==> src/rtl/percept_sched.sv <==
// Perceptron evaluation sequencer: arbitrates two requesters and steps the datapath strobes.
// Latency: grant at the edge after req; CLR..DONE spans 2 + 3n + RES_BITS cycles.
// No backpressure: req is level-sensitive and ignored while busy; abort cancels at the next edge.
module percept_sched #(
    parameter int N_MAX    = 16,
    parameter int RES_BITS = 8
) (
    input  logic       clk,
    input  logic       nRst,
    input  logic [1:0] req,
    input  logic [4:0] n_in0,
    input  logic [4:0] n_in1,
    input  logic       abort,
    output logic [1:0] gnt,
    output logic [1:0] done,
    output logic       clr,
    output logic       shift,
    output logic       mul,
    output logic       acc,
    output logic       shift_res,
    output logic [3:0] idx,
    output logic       busy
);

    localparam int CW = (RES_BITS > 1) ? $clog2(RES_BITS) : 1;
    localparam logic [CW-1:0] RES_LD = CW'(RES_BITS - 1);

    typedef enum logic [2:0] {
        IDLE  = 3'd0,
        CLR   = 3'd1,
        SHIFT = 3'd2,
        MUL   = 3'd3,
        ACC   = 3'd4,
        RES   = 3'd5,
        DONE  = 3'd6
    } state_t;

    state_t        state, ns;
    logic [4:0]    n_q, n_nx, n_sel;
    logic [3:0]    idx_nx;
    logic [CW-1:0] cnt, cnt_nx;
    logic          last_gnt, last_nx;
    logic          g_q, g_nx;

    always_comb begin
        ns      = state;
        n_nx    = n_q;
        n_sel   = n_in0;
        idx_nx  = idx;
        cnt_nx  = cnt;
        last_nx = last_gnt;
        g_nx    = g_q;
        case (state)
            IDLE: begin
                if (!abort && req != 2'b00) begin
                    // Tie goes to whichever requester was not served last.
                    g_nx    = (req == 2'b11) ? ~last_gnt : req[1];
                    last_nx = g_nx;
                    n_sel   = g_nx ? n_in1 : n_in0;
                    n_nx    = (n_sel > 5'(N_MAX)) ? 5'(N_MAX) : n_sel;
                    idx_nx  = 4'd0;
                    ns      = CLR;
                end
            end
            CLR: begin
                if (n_q == 5'd0) begin
                    ns     = RES;
                    cnt_nx = RES_LD;
                end else begin
                    ns = SHIFT;
                end
            end
            SHIFT: ns = MUL;
            MUL:   ns = ACC;
            ACC: begin
                if ({1'b0, idx} + 5'd1 < n_q) begin
                    idx_nx = idx + 4'd1;
                    ns     = SHIFT;
                end else begin
                    ns     = RES;
                    cnt_nx = RES_LD;
                end
            end
            RES: begin
                if (cnt == '0) ns = DONE;
                else           cnt_nx = cnt - CW'(1);
            end
            DONE:    ns = IDLE;
            default: ns = IDLE;
        endcase
        if (abort && state != IDLE) ns = IDLE;
    end

    // Outputs are decoded from the next state so they are registered yet track the state exactly.
    always_ff @(posedge clk or negedge nRst) begin
        if (!nRst) begin
            state     <= IDLE;
            n_q       <= 5'd0;
            idx       <= 4'd0;
            cnt       <= '0;
            last_gnt  <= 1'b1;
            g_q       <= 1'b0;
            gnt       <= 2'b00;
            done      <= 2'b00;
            clr       <= 1'b0;
            shift     <= 1'b0;
            mul       <= 1'b0;
            acc       <= 1'b0;
            shift_res <= 1'b0;
            busy      <= 1'b0;
        end else begin
            state     <= ns;
            n_q       <= n_nx;
            idx       <= idx_nx;
            cnt       <= cnt_nx;
            last_gnt  <= last_nx;
            g_q       <= g_nx;
            gnt       <= (ns == IDLE) ? 2'b00 : (g_nx ? 2'b10 : 2'b01);
            done      <= (ns == DONE) ? (g_nx ? 2'b10 : 2'b01) : 2'b00;
            clr       <= (ns == CLR);
            shift     <= (ns == SHIFT);
            mul       <= (ns == MUL);
            acc       <= (ns == ACC);
            shift_res <= (ns == RES);
            busy      <= (ns != IDLE);
        end
    end

endmodule

==> config.mk <==
export PLATFORM = ihp-sg13g2
export DESIGN_NAME = percept_sched
export DESIGN_NICKNAME = d
export VERILOG_FILES = /design/src/rtl/percept_sched.sv
export SDC_FILE = /design/constraint.sdc
export NUM_CORES = 1
export LEC_CHECK = 0
export ABC_CLOCK_PERIOD_IN_PS = 1100
export BUFFER_PORTS_ARGS = -buffer_cell sg13g2_buf_2
export CAP_MARGIN = 20
export CORE_ASPECT_RATIO = 0.75
export CORE_MARGIN = 30
export CORE_UTILIZATION = 30
export CTS_CLUSTER_DIAMETER = 30
export DETAILED_ROUTE_END_ITERATION = 10
export HOLD_SLACK_MARGIN = 0.12
export PLACE_DENSITY = 0.58
export RECOVER_POWER = 50
export REMOVE_ABC_BUFFERS = 1
export SYNTH_ARGS = -nofsm -noshare
export SYNTH_HDL_FRONTEND = slang
export SYNTH_SLANG_ARGS = --single-unit
==> constraint.sdc <==
create_clock -name clk -period 1.1 [get_ports clk]
set_input_delay 0.22 -clock clk [delete_from_list [all_inputs] [get_ports clk]]
set_output_delay 0.22 -clock clk [all_outputs]
set_load 0.1 [all_outputs]
* Yosys cells after proc, flatten, opt, wreduce, memory -nomap -nowiden
Cells that the tools add are included.
W data, S select, Z words.
** Cells by class
- Multipliers :: 0
- Add/subtract/negate cells :: 3
- Shift operators :: 0
- Reduce and logical (&&, ||, !) cells :: 15
- Muxes and demuxes :: 21
- $lt $le $gt $ge :: 2
- Equal/unequal tests :: 17
- Divide/modulo/power cells :: 0
- Bitwise logic cells :: 1
** Operators with widths (count)
- $mux W3 :: 8
- $pmux W3 S6 :: 1
- $eq A3 B3 Y1 const B :: 5
- $eq A3 B2 Y1 const B :: 4
- $mux W5 :: 2
- $ne A2 B2 Y1 const B :: 5
- $logic_not A3 Y1 :: 3
- $pmux W3 S3 :: 1
- $reduce_bool A3 Y1 :: 3
- $mux W4 :: 2
- $pmux W4 S2 :: 1
- $eq A3 B1 Y1 const B :: 2
- $mux W2 :: 3
- $add A4 B1 Y5 const B :: 1
- $gt A5 B5 Y1 const B :: 1
- $logic_not A5 Y1 :: 1
- $lt A5 B5 Y1 :: 1
- $add A4 B1 Y4 const B :: 1
- $reduce_and A4 Y1 :: 1
- $reduce_bool A2 Y1 :: 2
- $mux W1 :: 3
- $reduce_and A3 Y1 :: 1
- $sub A3 B1 Y3 const B :: 1
- $eq A2 B2 Y1 const B :: 1
- 4 further kinds :: 5
** Storage, ports and cells
- Input port bits :: 15
- Memory bits (writable) :: 0
- Bits in latches :: 0
- Memories kept :: 0
- Bits in registers :: 27
- Output and inout bits :: 14
- Bits in read-only memories :: 0

* Logic depth before layout (Yosys ltp)
Gate-level depths: netlist (run 1).
- Depth in word-level cells :: 7
- Gate-level depth with buffers :: 7
- Gate-level depth less buffers :: 6

* Worst setup path before layout (run 1)
No wires, ideal clock.
- Kind :: register to register
- Start :: register idx[0]
- End :: register idx[1]
- Setup slack :: -0.435 ns
- Period minus slack after synthesis :: 1.535 ns
- Data required time :: 0.976 ns
- Data arrival time :: 1.411 ns
- Cell stages (with the launch flop) :: 7
- Path buffers :: 0
- Path through :: dfrbpq_1 -> inv_1 -> or3_2 -> a221oi_1 -> nor3_2 -> a221oi_1 -> nand3b_1
** On the way
- Longest elaborated chain between the ends :: 4
** Ends and longest elaborated chain
- start: declaration :: line 21 : output logic [3:0] idx,
- start signal: assignment :: line 114 : idx <= idx_nx;
- $add A4 B1 Y5 :: line 76 : if ({1'b0, idx} + 5'd1 < n_q) begin
- $lt A5 B5 Y1 :: line 76
- $ne A2 B2 Y1 (no source line)
- $reduce_and A3 Y1 (no source line)
Several ways; a longest one is shown, not always the timed one. The select of a mux whose other input is x is not followed.
A chain may end at the register's enable or synchronous reset.

* Worst setup path after layout (run 1)
- Start :: register idx[2]
- End :: register mul
** On the way
- Longest elaborated chain between the ends :: 6
** Ends and longest elaborated chain
- $add A4 B1 Y5 :: line 76
- $lt A5 B5 Y1 :: line 76
- $mux W3 :: line 76
- $pmux W3 S6 :: line 53 : case (state)
- $mux W3 :: line 91 : if (abort && state != IDLE) ns = IDLE;
- $eq A3 B2 Y1 :: line 122 : mul <= (ns == MUL);
- end signal: assignment :: line 122
- end: declaration :: line 18 : output logic mul,
No other way between the ends.

==> impl_metrics.py, run 1 <==
metrics = {
    "global_routing": {
        "antenna_found_initial": 0,
        "grt_use_metal4_pct": 0,
        "grt_pass1_wl_um": 9633,
        "grt_max_degree": 9,
        "grt_overflow": 0,
        "use_metal3_pct": 6.056,
        "grt_usage_pct": 3.613,
        "grt_pass1_vias": 1563,
        "use_metal2_pct": 8.701,
        "busiest_layer": "Metal2",
    },
    "synthesis": {
        "synthDistinctLibCells": 32,
        "yosysSeqAreaShare_pct": 50.38,
        "netlist.area_leader.share_pct": 50.38,
        "syn_area_um2": 2625,
        "yosys-top-cells-area": "dfrbpq_1 50%, mux2_1 5.5%, a21oi_1 4.5%",
        "synth_mux_area_share_pct": 5.529,
        "yosys.area.top_type": "dfrbpq_1",
        "ys_ff_latch": 27,
        "ys.warnings.count": 1,
        "synth-main-ff-cell": "dfrbpq_1",
        "synth_simple_gate_area_share_pct": 21.49,
        "synth_comb_area_leader": "simple AND/OR/NAND/NOR gates",
        "syn_inst": 155,
        "synth_compound_gate_area_share_pct": 16.79,
        "synth.avg_cell_area_um2": 16.94,
        "synth_xor_area_share_pct": 0.5529,
    },
    "floorplanning": {
        "core-area_um2": 8535,
        "initial_core_util_pct": 30.76,
        "die_w_um": 168.0,
        "taps": 0,
        "die_area_um2": 23690,
        "rows": 21,
        "io_pins": 29,
        "die_h_um": 141.0,
    },
    "timing": {
        "hold_viol": 0,
        "drv_slew": 0,
        "hold_ws_ps": 300.6,
        "max_slew_margin_pct": 90.27,
        "fin_crit_sh_pct": 109.0,
        "drv_fanout": 0,
        "setup_tns_ps": -1088,
        "period_minus_slack_ps": 1199,
        "layout_setup_ws_ps": -99.41,
        "rsz0062_at_grt": "true",
        "fmax_ghz": 0.8337,
        "final-setup-viol-count": 13,
        "fin_skew_ps": 3.790,
        "worst-slew-pin-transition_ps": 244.0,
    },
    "drt": {
        "dr.pass1.iters": 4,
        "drt_wl_total_um": 6247,
        "drc_errors": 0,
        "ant_nets": 0,
        "vias": 1479,
        "avgRoutedWirePerCell_um": 24.21,
        "via_per_inst": 5.733,
        "drtIter0Drc": 48,
    },
    "cts": {
        "clk_path_buf_depth": 2,
        "numCtsBuffers": 5,
        "cts_sinks": 27,
        "cts-root-buf": "buf_4",
        "clk_pin_slew_ps": 50,
        "htreeDepth": 2,
        "cts_tree": "built",
        "clk_latency_ps": 200,
        "cts_hold_buf": 0,
    },
    "run_status": {
        "violations": "negative setup slack",
        "status": "finished with violations",
    },
    "critical_path": {
        "path_cells": "buf_1 > nand3_1 > nor2b_2 > a21o_1 > nor3_2 > nand2_2 > a221oi_1",
        "r2r-start": "idx[2]",
        "start_kind": "flop",
        "crit_type": "flop to flop",
        "cp_max_fo": 7,
        "cp-end-kind": "flop",
        "max_stage_delay_ps": 220,
        "slowest_stage": "nor3_2",
        "worstPathRequired_ps": 1160,
        "cp_data_arrival_time_ps": 1250,
        "startpoint": "idx[2]",
    },
    "power": {
        "pwr-share-comb_pct": 33.6,
        "seqPwrFrac_pct": 54.0,
        "leakagePower_nw": 324.7,
        "power_switching_w": 0.0008971,
        "p_int_w": 0.002228,
        "power-per-cell-area_nw_per_um2": 872.1,
        "ir_drop_uv": 6534,
        "swShare_pct": 28.71,
        "clkPwrFrac_pct": 12.4,
    },
    "placed_design": {
        "place_congestion": 0.4844,
        "dpl.hpwl_um": 4854,
        "pre_cts_ws_ps": -194.9,
        "port_buffers": 28,
    },
    "hold_path": {
        "min_from": "n_in0[0]",
        "hold_class": "input pin to flop",
    },
    "layout": {
        "nets": 274,
        "drive_above_1_share_pct": 27.91,
        "diodes": 0,
        "area_growth_pct": 36.49,
        "final.fill_count": 548,
    },
    "run": {
        "max-cap-violations": 0,
    },
}
==> path summary, 6_finish.rpt <==
kind | to | slack (ps) | cells past startpoint
worst min register to register | last_gnt | 330 | 1
worst max-delay path | mul | -100 | 7
max in group asynchronous | cnt[1] | 460 | 2
worst min-delay path | n_q[0] | 300 | 4
min in group asynchronous | busy | 360 | 1
worst max register to register | mul | -100 | 7
==> power groups by stage <==
stage	Sequential [W]	Combinational (W)	Clock [W]
floorplan	0.00185	0.000397	0
CTS	0.00169	0.00101	0.000396
global route	0.00170	0.00114	0.000431
finish	0.00169	0.00105	0.000388
detailed placement	0.00170	0.000943	0
global placement	0.00169	0.000932	0
==> per-layer routing <==
metal	up-vias	routed length, µm
Metal4	0	164
Metal3	34	2837
Metal5	-	0
Metal2	660	3244
Metal1	785	-
==> critical path, delay by kind of cell, from the launching register on <==
kind | cells | cell delay (ps)
flip-flops | 1 | 210
buffers and inverters | 1 | 70
AO/OA/AOI/OAI | 2 | 300
AND/OR/NAND/NOR | 4 | 480
==> area by class of cell <==
type	instances	area, µm²	area share [%]
multi-input cells	107	1241	34.63
clock inverters	1	5.443	0.1519
flip-flops and latches	27	1334	37.22
repair buffers	101	836.4	23.34
inverters	17	94.35	2.633
clock buffers	5	72.58	2.025
==> sequential cells by signal, indices dropped and copies added, names as in the netlist <==
signal and cells:
shift 1, cnt 3, state 3, shift_res 1
done 2, clr 1, idx 4, last_gnt 1
busy 1, gnt 2, n_q 5, acc 1
g_q 1, mul 1
==> per-stage QoR <==
step / std cells / util, % / instance area [µm²] / total power [W]
floorplan: 151 / - / 2580 / 0.002251
global placement: 244 / 39.22 / 3348 / 0.002627
detailed placement: 244 / 39.22 / 3348 / 0.002639
CTS: 258 / 41.31 / 3525 / 0.003098
global route: 258 / 41.99 / 3583 / 0.003277
finish: 258 / 41.99 / 3583 / 0.003125
==> cells by family (layout without fill, tap and decap cells) <==
family / Yosys count / after routing
xor+xnor: 1 / 1
simple gates: 58 / 58
compound gates: 40 / 40
flops: 27 / 27
mux: 8 / 8
buf+inv: 21 / 124
==> Yosys cell counts (5+ instances only) <==
cell / number
dfrbpq_1: 27
a22oi_1: 5
nor2_1: 10
nand2_1: 9
inv_1: 17
a221oi_1: 8
o21ai_1: 8
mux2_1: 8
a21oi_1: 13
nand3_1: 7
==> cells in the final DEF, fill, tap and decap left out, drive strengths merged, types with 5 or more instances in the layout <==
master	count
a221oi	8
a22oi	5
buf	106
dfrbpq	27
a21oi	14
mux2	8
a21o	5
inv	18
nor3	5
nand2	10
o21ai	8
nand3	7
nor2	10
==> timing repair <==
item | CTS | global route
pin swaps | 15 | 7
endpoints found under the setup margin | 17 | 24
resized for setup | 13 | 11
setup buffers | 8 | 1
(Power assumes the default switching activity.)
==> run 2: changes to the inputs <==
- CTS_BUF_LIST: not set -> sg13g2_buf_4
- SKIP_LAST_GASP: not set -> 1
==> impl_metrics.py, run 2 (synthesis gave the netlist of run 1 again) <==
metrics = {
    "cts": {
        "clk_latency_ps": 200,
        "cts_sinks": 27,
        "htreeDepth": 2,
        "clk_pin_slew_ps": 50,
        "clk_path_buf_depth": 2,
        "numCtsBuffers": 5,
        "cts_hold_buf": 0,
        "cts_tree": "built",
        "cts-root-buf": "buf_4",
    },
    "drt": {
        "ant_nets": 0,
        "vias": 1477,
        "drtIter0Drc": 50,
        "wl_metal3_um": 2838,
        "via_per_inst": 5.725,
        "metal4_length_um": 178,
        "drc_errors": 0,
        "drt_wl_total_um": 6237,
        "dr.pass1.iters": 4,
        "avgRoutedWirePerCell_um": 24.17,
        "metal2_length_um": 3220,
    },
    "critical_path": {
        "path_cells": "nand2b_1 > a21oi_2 > buf_1 > a221oi_1 > nor4_2 > buf_2 > o21ai_1",
        "crit_family": "simple AND/OR/NAND/NOR gates",
        "cp_data_arrival_time_ps": 1290,
        "start_kind": "flop",
        "crit_type": "flop to flop",
        "worstPathRequired_ps": 1180,
        "cp-end-kind": "flop",
        "crit_buf_inv": 2,
        "cp_max_fo": 5,
        "slowest_stage": "nor4_2",
        "max_stage_delay_ps": 270,
        "rrSetupSlack_ps": -100,
    },
    "floorplanning": {
        "io_pins": 29,
        "die_area_um2": 23690,
        "die_w_um": 168.0,
        "core-area_um2": 8535,
        "die_h_um": 141.0,
        "rows": 21,
        "initial_core_util_pct": 30.76,
        "taps": 0,
    },
    "layout": {
        "final.fill_count": 548,
        "final_core_util_pct": 41.99,
        "area_growth_pct": 36.49,
        "largest-register": "n_q",
        "largest_register_ffs": 5,
        "nets": 274,
        "diodes": 0,
        "top_regs": "n_q: 5 flops, idx: 4 flops",
        "mostFrequentLayoutCell": "buf_1",
        "multi_input_area_um2": 1241,
        "seq_area_um2": 1334,
        "layout_common_cells": "60 x buf_1, 39 x buf_2, 21 x dfrbpq_1",
        "drive_above_1_share_pct": 27.91,
    },
    "timing": {
        "worst-slew-pin-transition_ps": 247.5,
        "drv_fanout": 0,
        "layout_setup_ws_ps": -103.5,
        "fin_skew_ps": 3.729,
        "fin_crit_sh_pct": 109.4,
        "rsz0062_at_grt": "true",
        "hold_ws_ps": 300.7,
        "hold_viol": 0,
        "fmax_ghz": 0.8309,
        "max_slew_margin_pct": 90.13,
        "final-setup-viol-count": 13,
        "drv_slew": 0,
        "period_minus_slack_ps": 1203,
    },
    "power": {
        "p_int_w": 0.002228,
        "seqPwrFrac_pct": 54.0,
        "swShare_pct": 28.66,
        "leakagePower_nw": 324.7,
        "clkPwrFrac_pct": 12.4,
        "pwr-share-comb_pct": 33.6,
        "ir_drop_uv": 6532,
        "power-per-cell-area_nw_per_um2": 871.6,
        "p_total_w": 0.003123,
        "power_switching_w": 0.0008952,
    },
    "hold_path": {
        "hold_class": "input pin to flop",
    },
    "placed_design": {
        "port_buffers": 28,
        "dpl.hpwl_um": 4854,
        "pre_cts_ws_ps": -194.9,
        "place_congestion": 0.4844,
    },
    "global_routing": {
        "grt_overflow": 0,
        "grt_pass1_wl_um": 9633,
        "grt_max_degree": 9,
        "grt_pass1_vias": 1563,
        "antenna_found_initial": 0,
        "grt_usage_pct": 3.613,
    },
    "run": {
        "max-cap-violations": 0,
    },
    "run_status": {
        "violations": "negative setup slack",
        "status": "finished with violations",
    },
}
-- run 2: cell counts in the layout (fill, tap and decap cells not counted) --
No cell type changed its count.
-- run 2: layout make-up --
cell class,count,area share [%]
Clock buffer,5,2.025
Inverter,17,2.633
Sequential cell,27,37.22
Multi-Input combinational cell,107,34.63
Clock inverter,1,0.1519
Timing Repair Buffer,101,23.34
-- run 2: worst reg2reg max path, delay by kind of cell, from the launching register on --
family                 cells  stage delay [ps]
DFF                        1              210
and+or+nand+nor            2              380
AOI/OAI and AO/OA          3              240
buffers and inverters      2              270
-- run 2: worst paths after layout --
path                          start  endpoint  depth (start not counted)
max reg2reg                  idx[2]    cnt[1]                          7
min in group asynchronous      nRst      busy                          1
min reg2reg                last_gnt  last_gnt                          1
max in group asynchronous      nRst    cnt[1]                          2
min                        n_in0[0]    n_q[0]                          4
max                          idx[2]    cnt[1]                          7
-- run 2: power by group through the flow --
| stage | logic (W) | registers [W] | clock network (W) |
|---|---|---|---|
| global placement | 0.000932 | 0.00169 | 0 |
| CTS | 0.00101 | 0.00169 | 0.000396 |
| finish | 0.00105 | 0.00169 | 0.000386 |
| global route | 0.00114 | 0.00170 | 0.000431 |
| floorplan | 0.000397 | 0.00185 | 0 |
| detailed placement | 0.000943 | 0.00170 | 0 |
-- run 2: per-stage QoR --
step / setup TNS, ps / std cells / cell area, µm²
after global routing: -2272 / 258 / 3583
final: -1103 / 258 / 3583
after floorplan: -4929 / 151 / 2580
after global placement: -1339 / 244 / 3348
after detailed placement: -1872 / 244 / 3348
after CTS: -860.7 / 258 / 3525
-- run 2: layer usage --
layer	vias to the layer above	GRT usage, %	part of all wire [%]
Metal1	785	-	-
Metal2	658	8.701	52
Metal3	34	6.056	46
Metal4	0	0	2.9
Metal5	-	0	0
-- run 2: repair_timing --
| item | 4_1_cts | 5_1_grt |
|---|---|---|
| pin swaps | 15 | 7 |
| resized for setup | 13 | 11 |
| setup buffers | 8 | 1 |
| setup endpoints to repair | 17 | 24 |
==> run 3: changes to the inputs <==
- ABC_AREA: not set -> 1
- PLACE_DENSITY: 0.58 -> 0.59
==> impl_metrics.py, run 3 <==
metrics = {
    "global_routing": {
        "antenna_found_initial": 0,
        "grt_overflow": 0,
        "grt_pass1_vias": 1364,
        "grt_usage_pct": 3.035,
        "grt_pass1_wl_um": 7725,
        "grt_max_degree": 9,
    },
    "cts": {
        "clk_latency_ps": 200,
        "clk_pin_slew_ps": 60,
        "htreeDepth": 2,
        "cts_tree": "built",
        "clk_path_buf_depth": 2,
        "cts-root-buf": "buf_4",
        "cts_sinks": 27,
        "numCtsBuffers": 5,
    },
    "critical_path": {
        "slowest_stage": "dfrbpq_2",
        "cp_data_arrival_time_ps": 1350,
        "cp-end-kind": "flop",
        "path_cells": "buf_2 > xor2_1 > o21ai_1 > nand2_1 > nand3_1 > buf_1 > nand2_2 > nand2_2 > nand2_2 > nand3b_1 > nor3_1",
        "max_stage_delay_ps": 210,
        "rrSetupSlack_ps": -190,
        "worstPathRequired_ps": 1160,
        "crit_type": "flop to flop",
        "r2r-start": "idx[0]",
        "startpoint": "idx[0]",
        "r2r_end": "done[1]",
        "cp_common_cell": "nand2_2",
        "cp_max_fo": 4,
        "start_kind": "flop",
        "ff2ff_path_depth": 11,
    },
    "floorplanning": {
        "taps": 0,
        "die_area_um2": 22460,
        "die_w_um": 163.3,
        "die_h_um": 137.5,
        "core-area_um2": 7766,
        "rows": 20,
        "initial_core_util_pct": 30.93,
        "io_pins": 29,
    },
    "layout": {
        "top_regs": "n_q: 5 flops, idx: 4 flops",
        "area_growth_pct": 38.29,
        "layout_common_cells": "62 x buf_1, 34 x buf_2, 25 x inv_1",
        "mostFrequentLayoutCell": "buf_1",
        "largest_register_ffs": 5,
        "layout.cells.non_filler": 259,
        "nets": 275,
        "diodes": 0,
        "drive_above_1_share_pct": 25.48,
        "largest-register": "n_q",
    },
    "drt": {
        "via_per_inst": 4.896,
        "metal4_length_um": 18,
        "drc_errors": 0,
        "metal2_length_um": 2368,
        "vias": 1268,
        "dr.pass1.iters": 4,
        "wl_metal3_um": 2464,
        "ant_nets": 0,
        "avgRoutedWirePerCell_um": 18.73,
        "drt_wl_total_um": 4850,
        "drtIter0Drc": 32,
    },
    "timing": {
        "rsz0062_at_grt": "true",
        "drv_fanout": 0,
        "final-setup-viol-count": 19,
        "fmax_ghz": 0.7726,
        "drv_slew": 0,
        "setup_tns_ps": -2931,
        "period_minus_slack_ps": 1294,
        "fin_skew_ps": 9.137,
        "hold_viol": 0,
        "layout_setup_ws_ps": -194.3,
        "fin_crit_sh_pct": 117.7,
        "max_slew_margin_pct": 90.97,
        "worst-slew-pin-transition_ps": 226.3,
    },
    "placed_design": {
        "pre_cts_ws_ps": -206.3,
        "dpl.cell_count": 239,
        "port_buffers": 28,
        "place_congestion": 0.5037,
        "dpl.hpwl_um": 3813,
    },
    "power": {
        "ir_drop_uv": 9195,
        "leakagePower_nw": 289.4,
        "power-per-cell-area_nw_per_um2": 1221,
    },
    "synthesis": {
        "syn_inst": 157,
        "yosys.area.top_type": "dfrbpq_1",
        "ys.warnings.count": 1,
        "synth_compound_gate_area_share_pct": 9.515,
        "synth-main-ff-cell": "dfrbpq_1",
        "synth_mux_area_share_pct": 0,
        "synth.avg_cell_area_um2": 15.30,
        "synthDistinctLibCells": 23,
        "synth_xor_area_share_pct": 1.813,
        "syn_area_um2": 2402,
        "synthTopCellsByCount": "27 x dfrbpq_1, 25 x inv_1, 18 x o21ai_1, 16 x nand2_1, 12 x nor2_1",
        "synth_simple_gate_area_share_pct": 27.34,
        "ys_ff_latch": 27,
        "yosysMostFrequentCell": "dfrbpq_1",
        "synth_comb_area_leader": "simple AND/OR/NAND/NOR gates",
        "yosys-top-cells-area": "dfrbpq_1 55%, o21ai_1 6.8%, inv_1 5.7%",
        "yosysSeqAreaShare_pct": 55.06,
        "netlist.area_leader.share_pct": 55.06,
    },
    "hold_path": {
        "min_from": "n_in0[3]",
        "hold_class": "input pin to flop",
        "holdPathEnd": "n_q[3]",
        "hold_depth": 4,
    },
    "run": {
        "max-cap-violations": 0,
    },
    "run_status": {
        "status": "finished with violations",
        "violations": "negative setup slack",
    },
}
## run 3: changes by cell type after synthesis, moves of 7 or more
cell	before	now
mux2_1	8	0
a221oi_1	8	0
a21oi_1	13	6
inv_1	17	25
nand2_1	9	16
o21ai_1	8	18
nor3_1	2	11
## run 3: per-layer routing
layer / global-route usage [%] / vias to the layer above / part of all wire, %
Metal1: - / 730 / -
Metal5: 0 / - / 0
Metal3: 5.974 / 10 / 51
Metal4: 0 / 0 / 0.37
Metal2: 6.145 / 528 / 49
## run 3: how the worst max path moves through the flow
| stage | to | depth (start not counted) |
|---|---|---|
| after floorplan | gnt[0] | 12 |
| after global placement | gnt[0] | 12 |
| after detailed placement | done[0] | 10 |
| after CTS | gnt[0] | 12 |
| after global routing | done[1] | 9 |
| final | done[1] | 11 |
## run 3: area by class of cell
cell class / count / area, µm²
multi-input combinational: 103 / 985.2
fill: 502 / 4443
timing repair buffer: 97 / 782.0
clock inverter: 1 / 5.443
sequential: 27 / 1332
clock buffer: 5 / 72.58
inverter: 26 / 145.2
## run 3: power breakdown
part / internal [W] / switching (W)
Combinational: 0.000655 / 0.00114
Sequential: 0.00179 / 0.0000865
Clock: 0.000171 / 0.000213
Total: 0.00261 / 0.00144
## run 3: critical path, delay by kind of cell, from the launching register on
kind,cells,cell delay (ps)
AND/OR/NAND/NOR,7,560
flip-flops,1,210
buffers and inverters,2,180
XOR/XNOR,1,110
AO/OA/AOI/OAI,1,100
## run 3: cells by family after synthesis
family | Yosys count
buf+inv | 27
simple gates | 75
flops | 27
compound gates | 25
xor+xnor | 3
## run 3: what timing repair did
item	in CTS	in global routing
hold buffers	0	0
setup buffers	8	8
setup endpoints to repair	25	25
gates resized for setup	13	12
pin swaps	6	8
## run 3: through the flow
| step | total power (W) | hold WS, ps | instance area, µm² | util, % |
|---|---|---|---|---|
| floorplan | 0.002960 | 280.1 | 2395 | - |
| global placement | 0.003487 | 298.3 | 3057 | 39.37 |
| detailed placement | 0.003483 | 305.3 | 3057 | 39.37 |
| CTS | 0.003969 | 259.2 | 3241 | 41.73 |
| global route | 0.004297 | 300.0 | 3322 | 42.78 |
| finish | 0.004057 | 303.6 | 3322 | 42.78 |
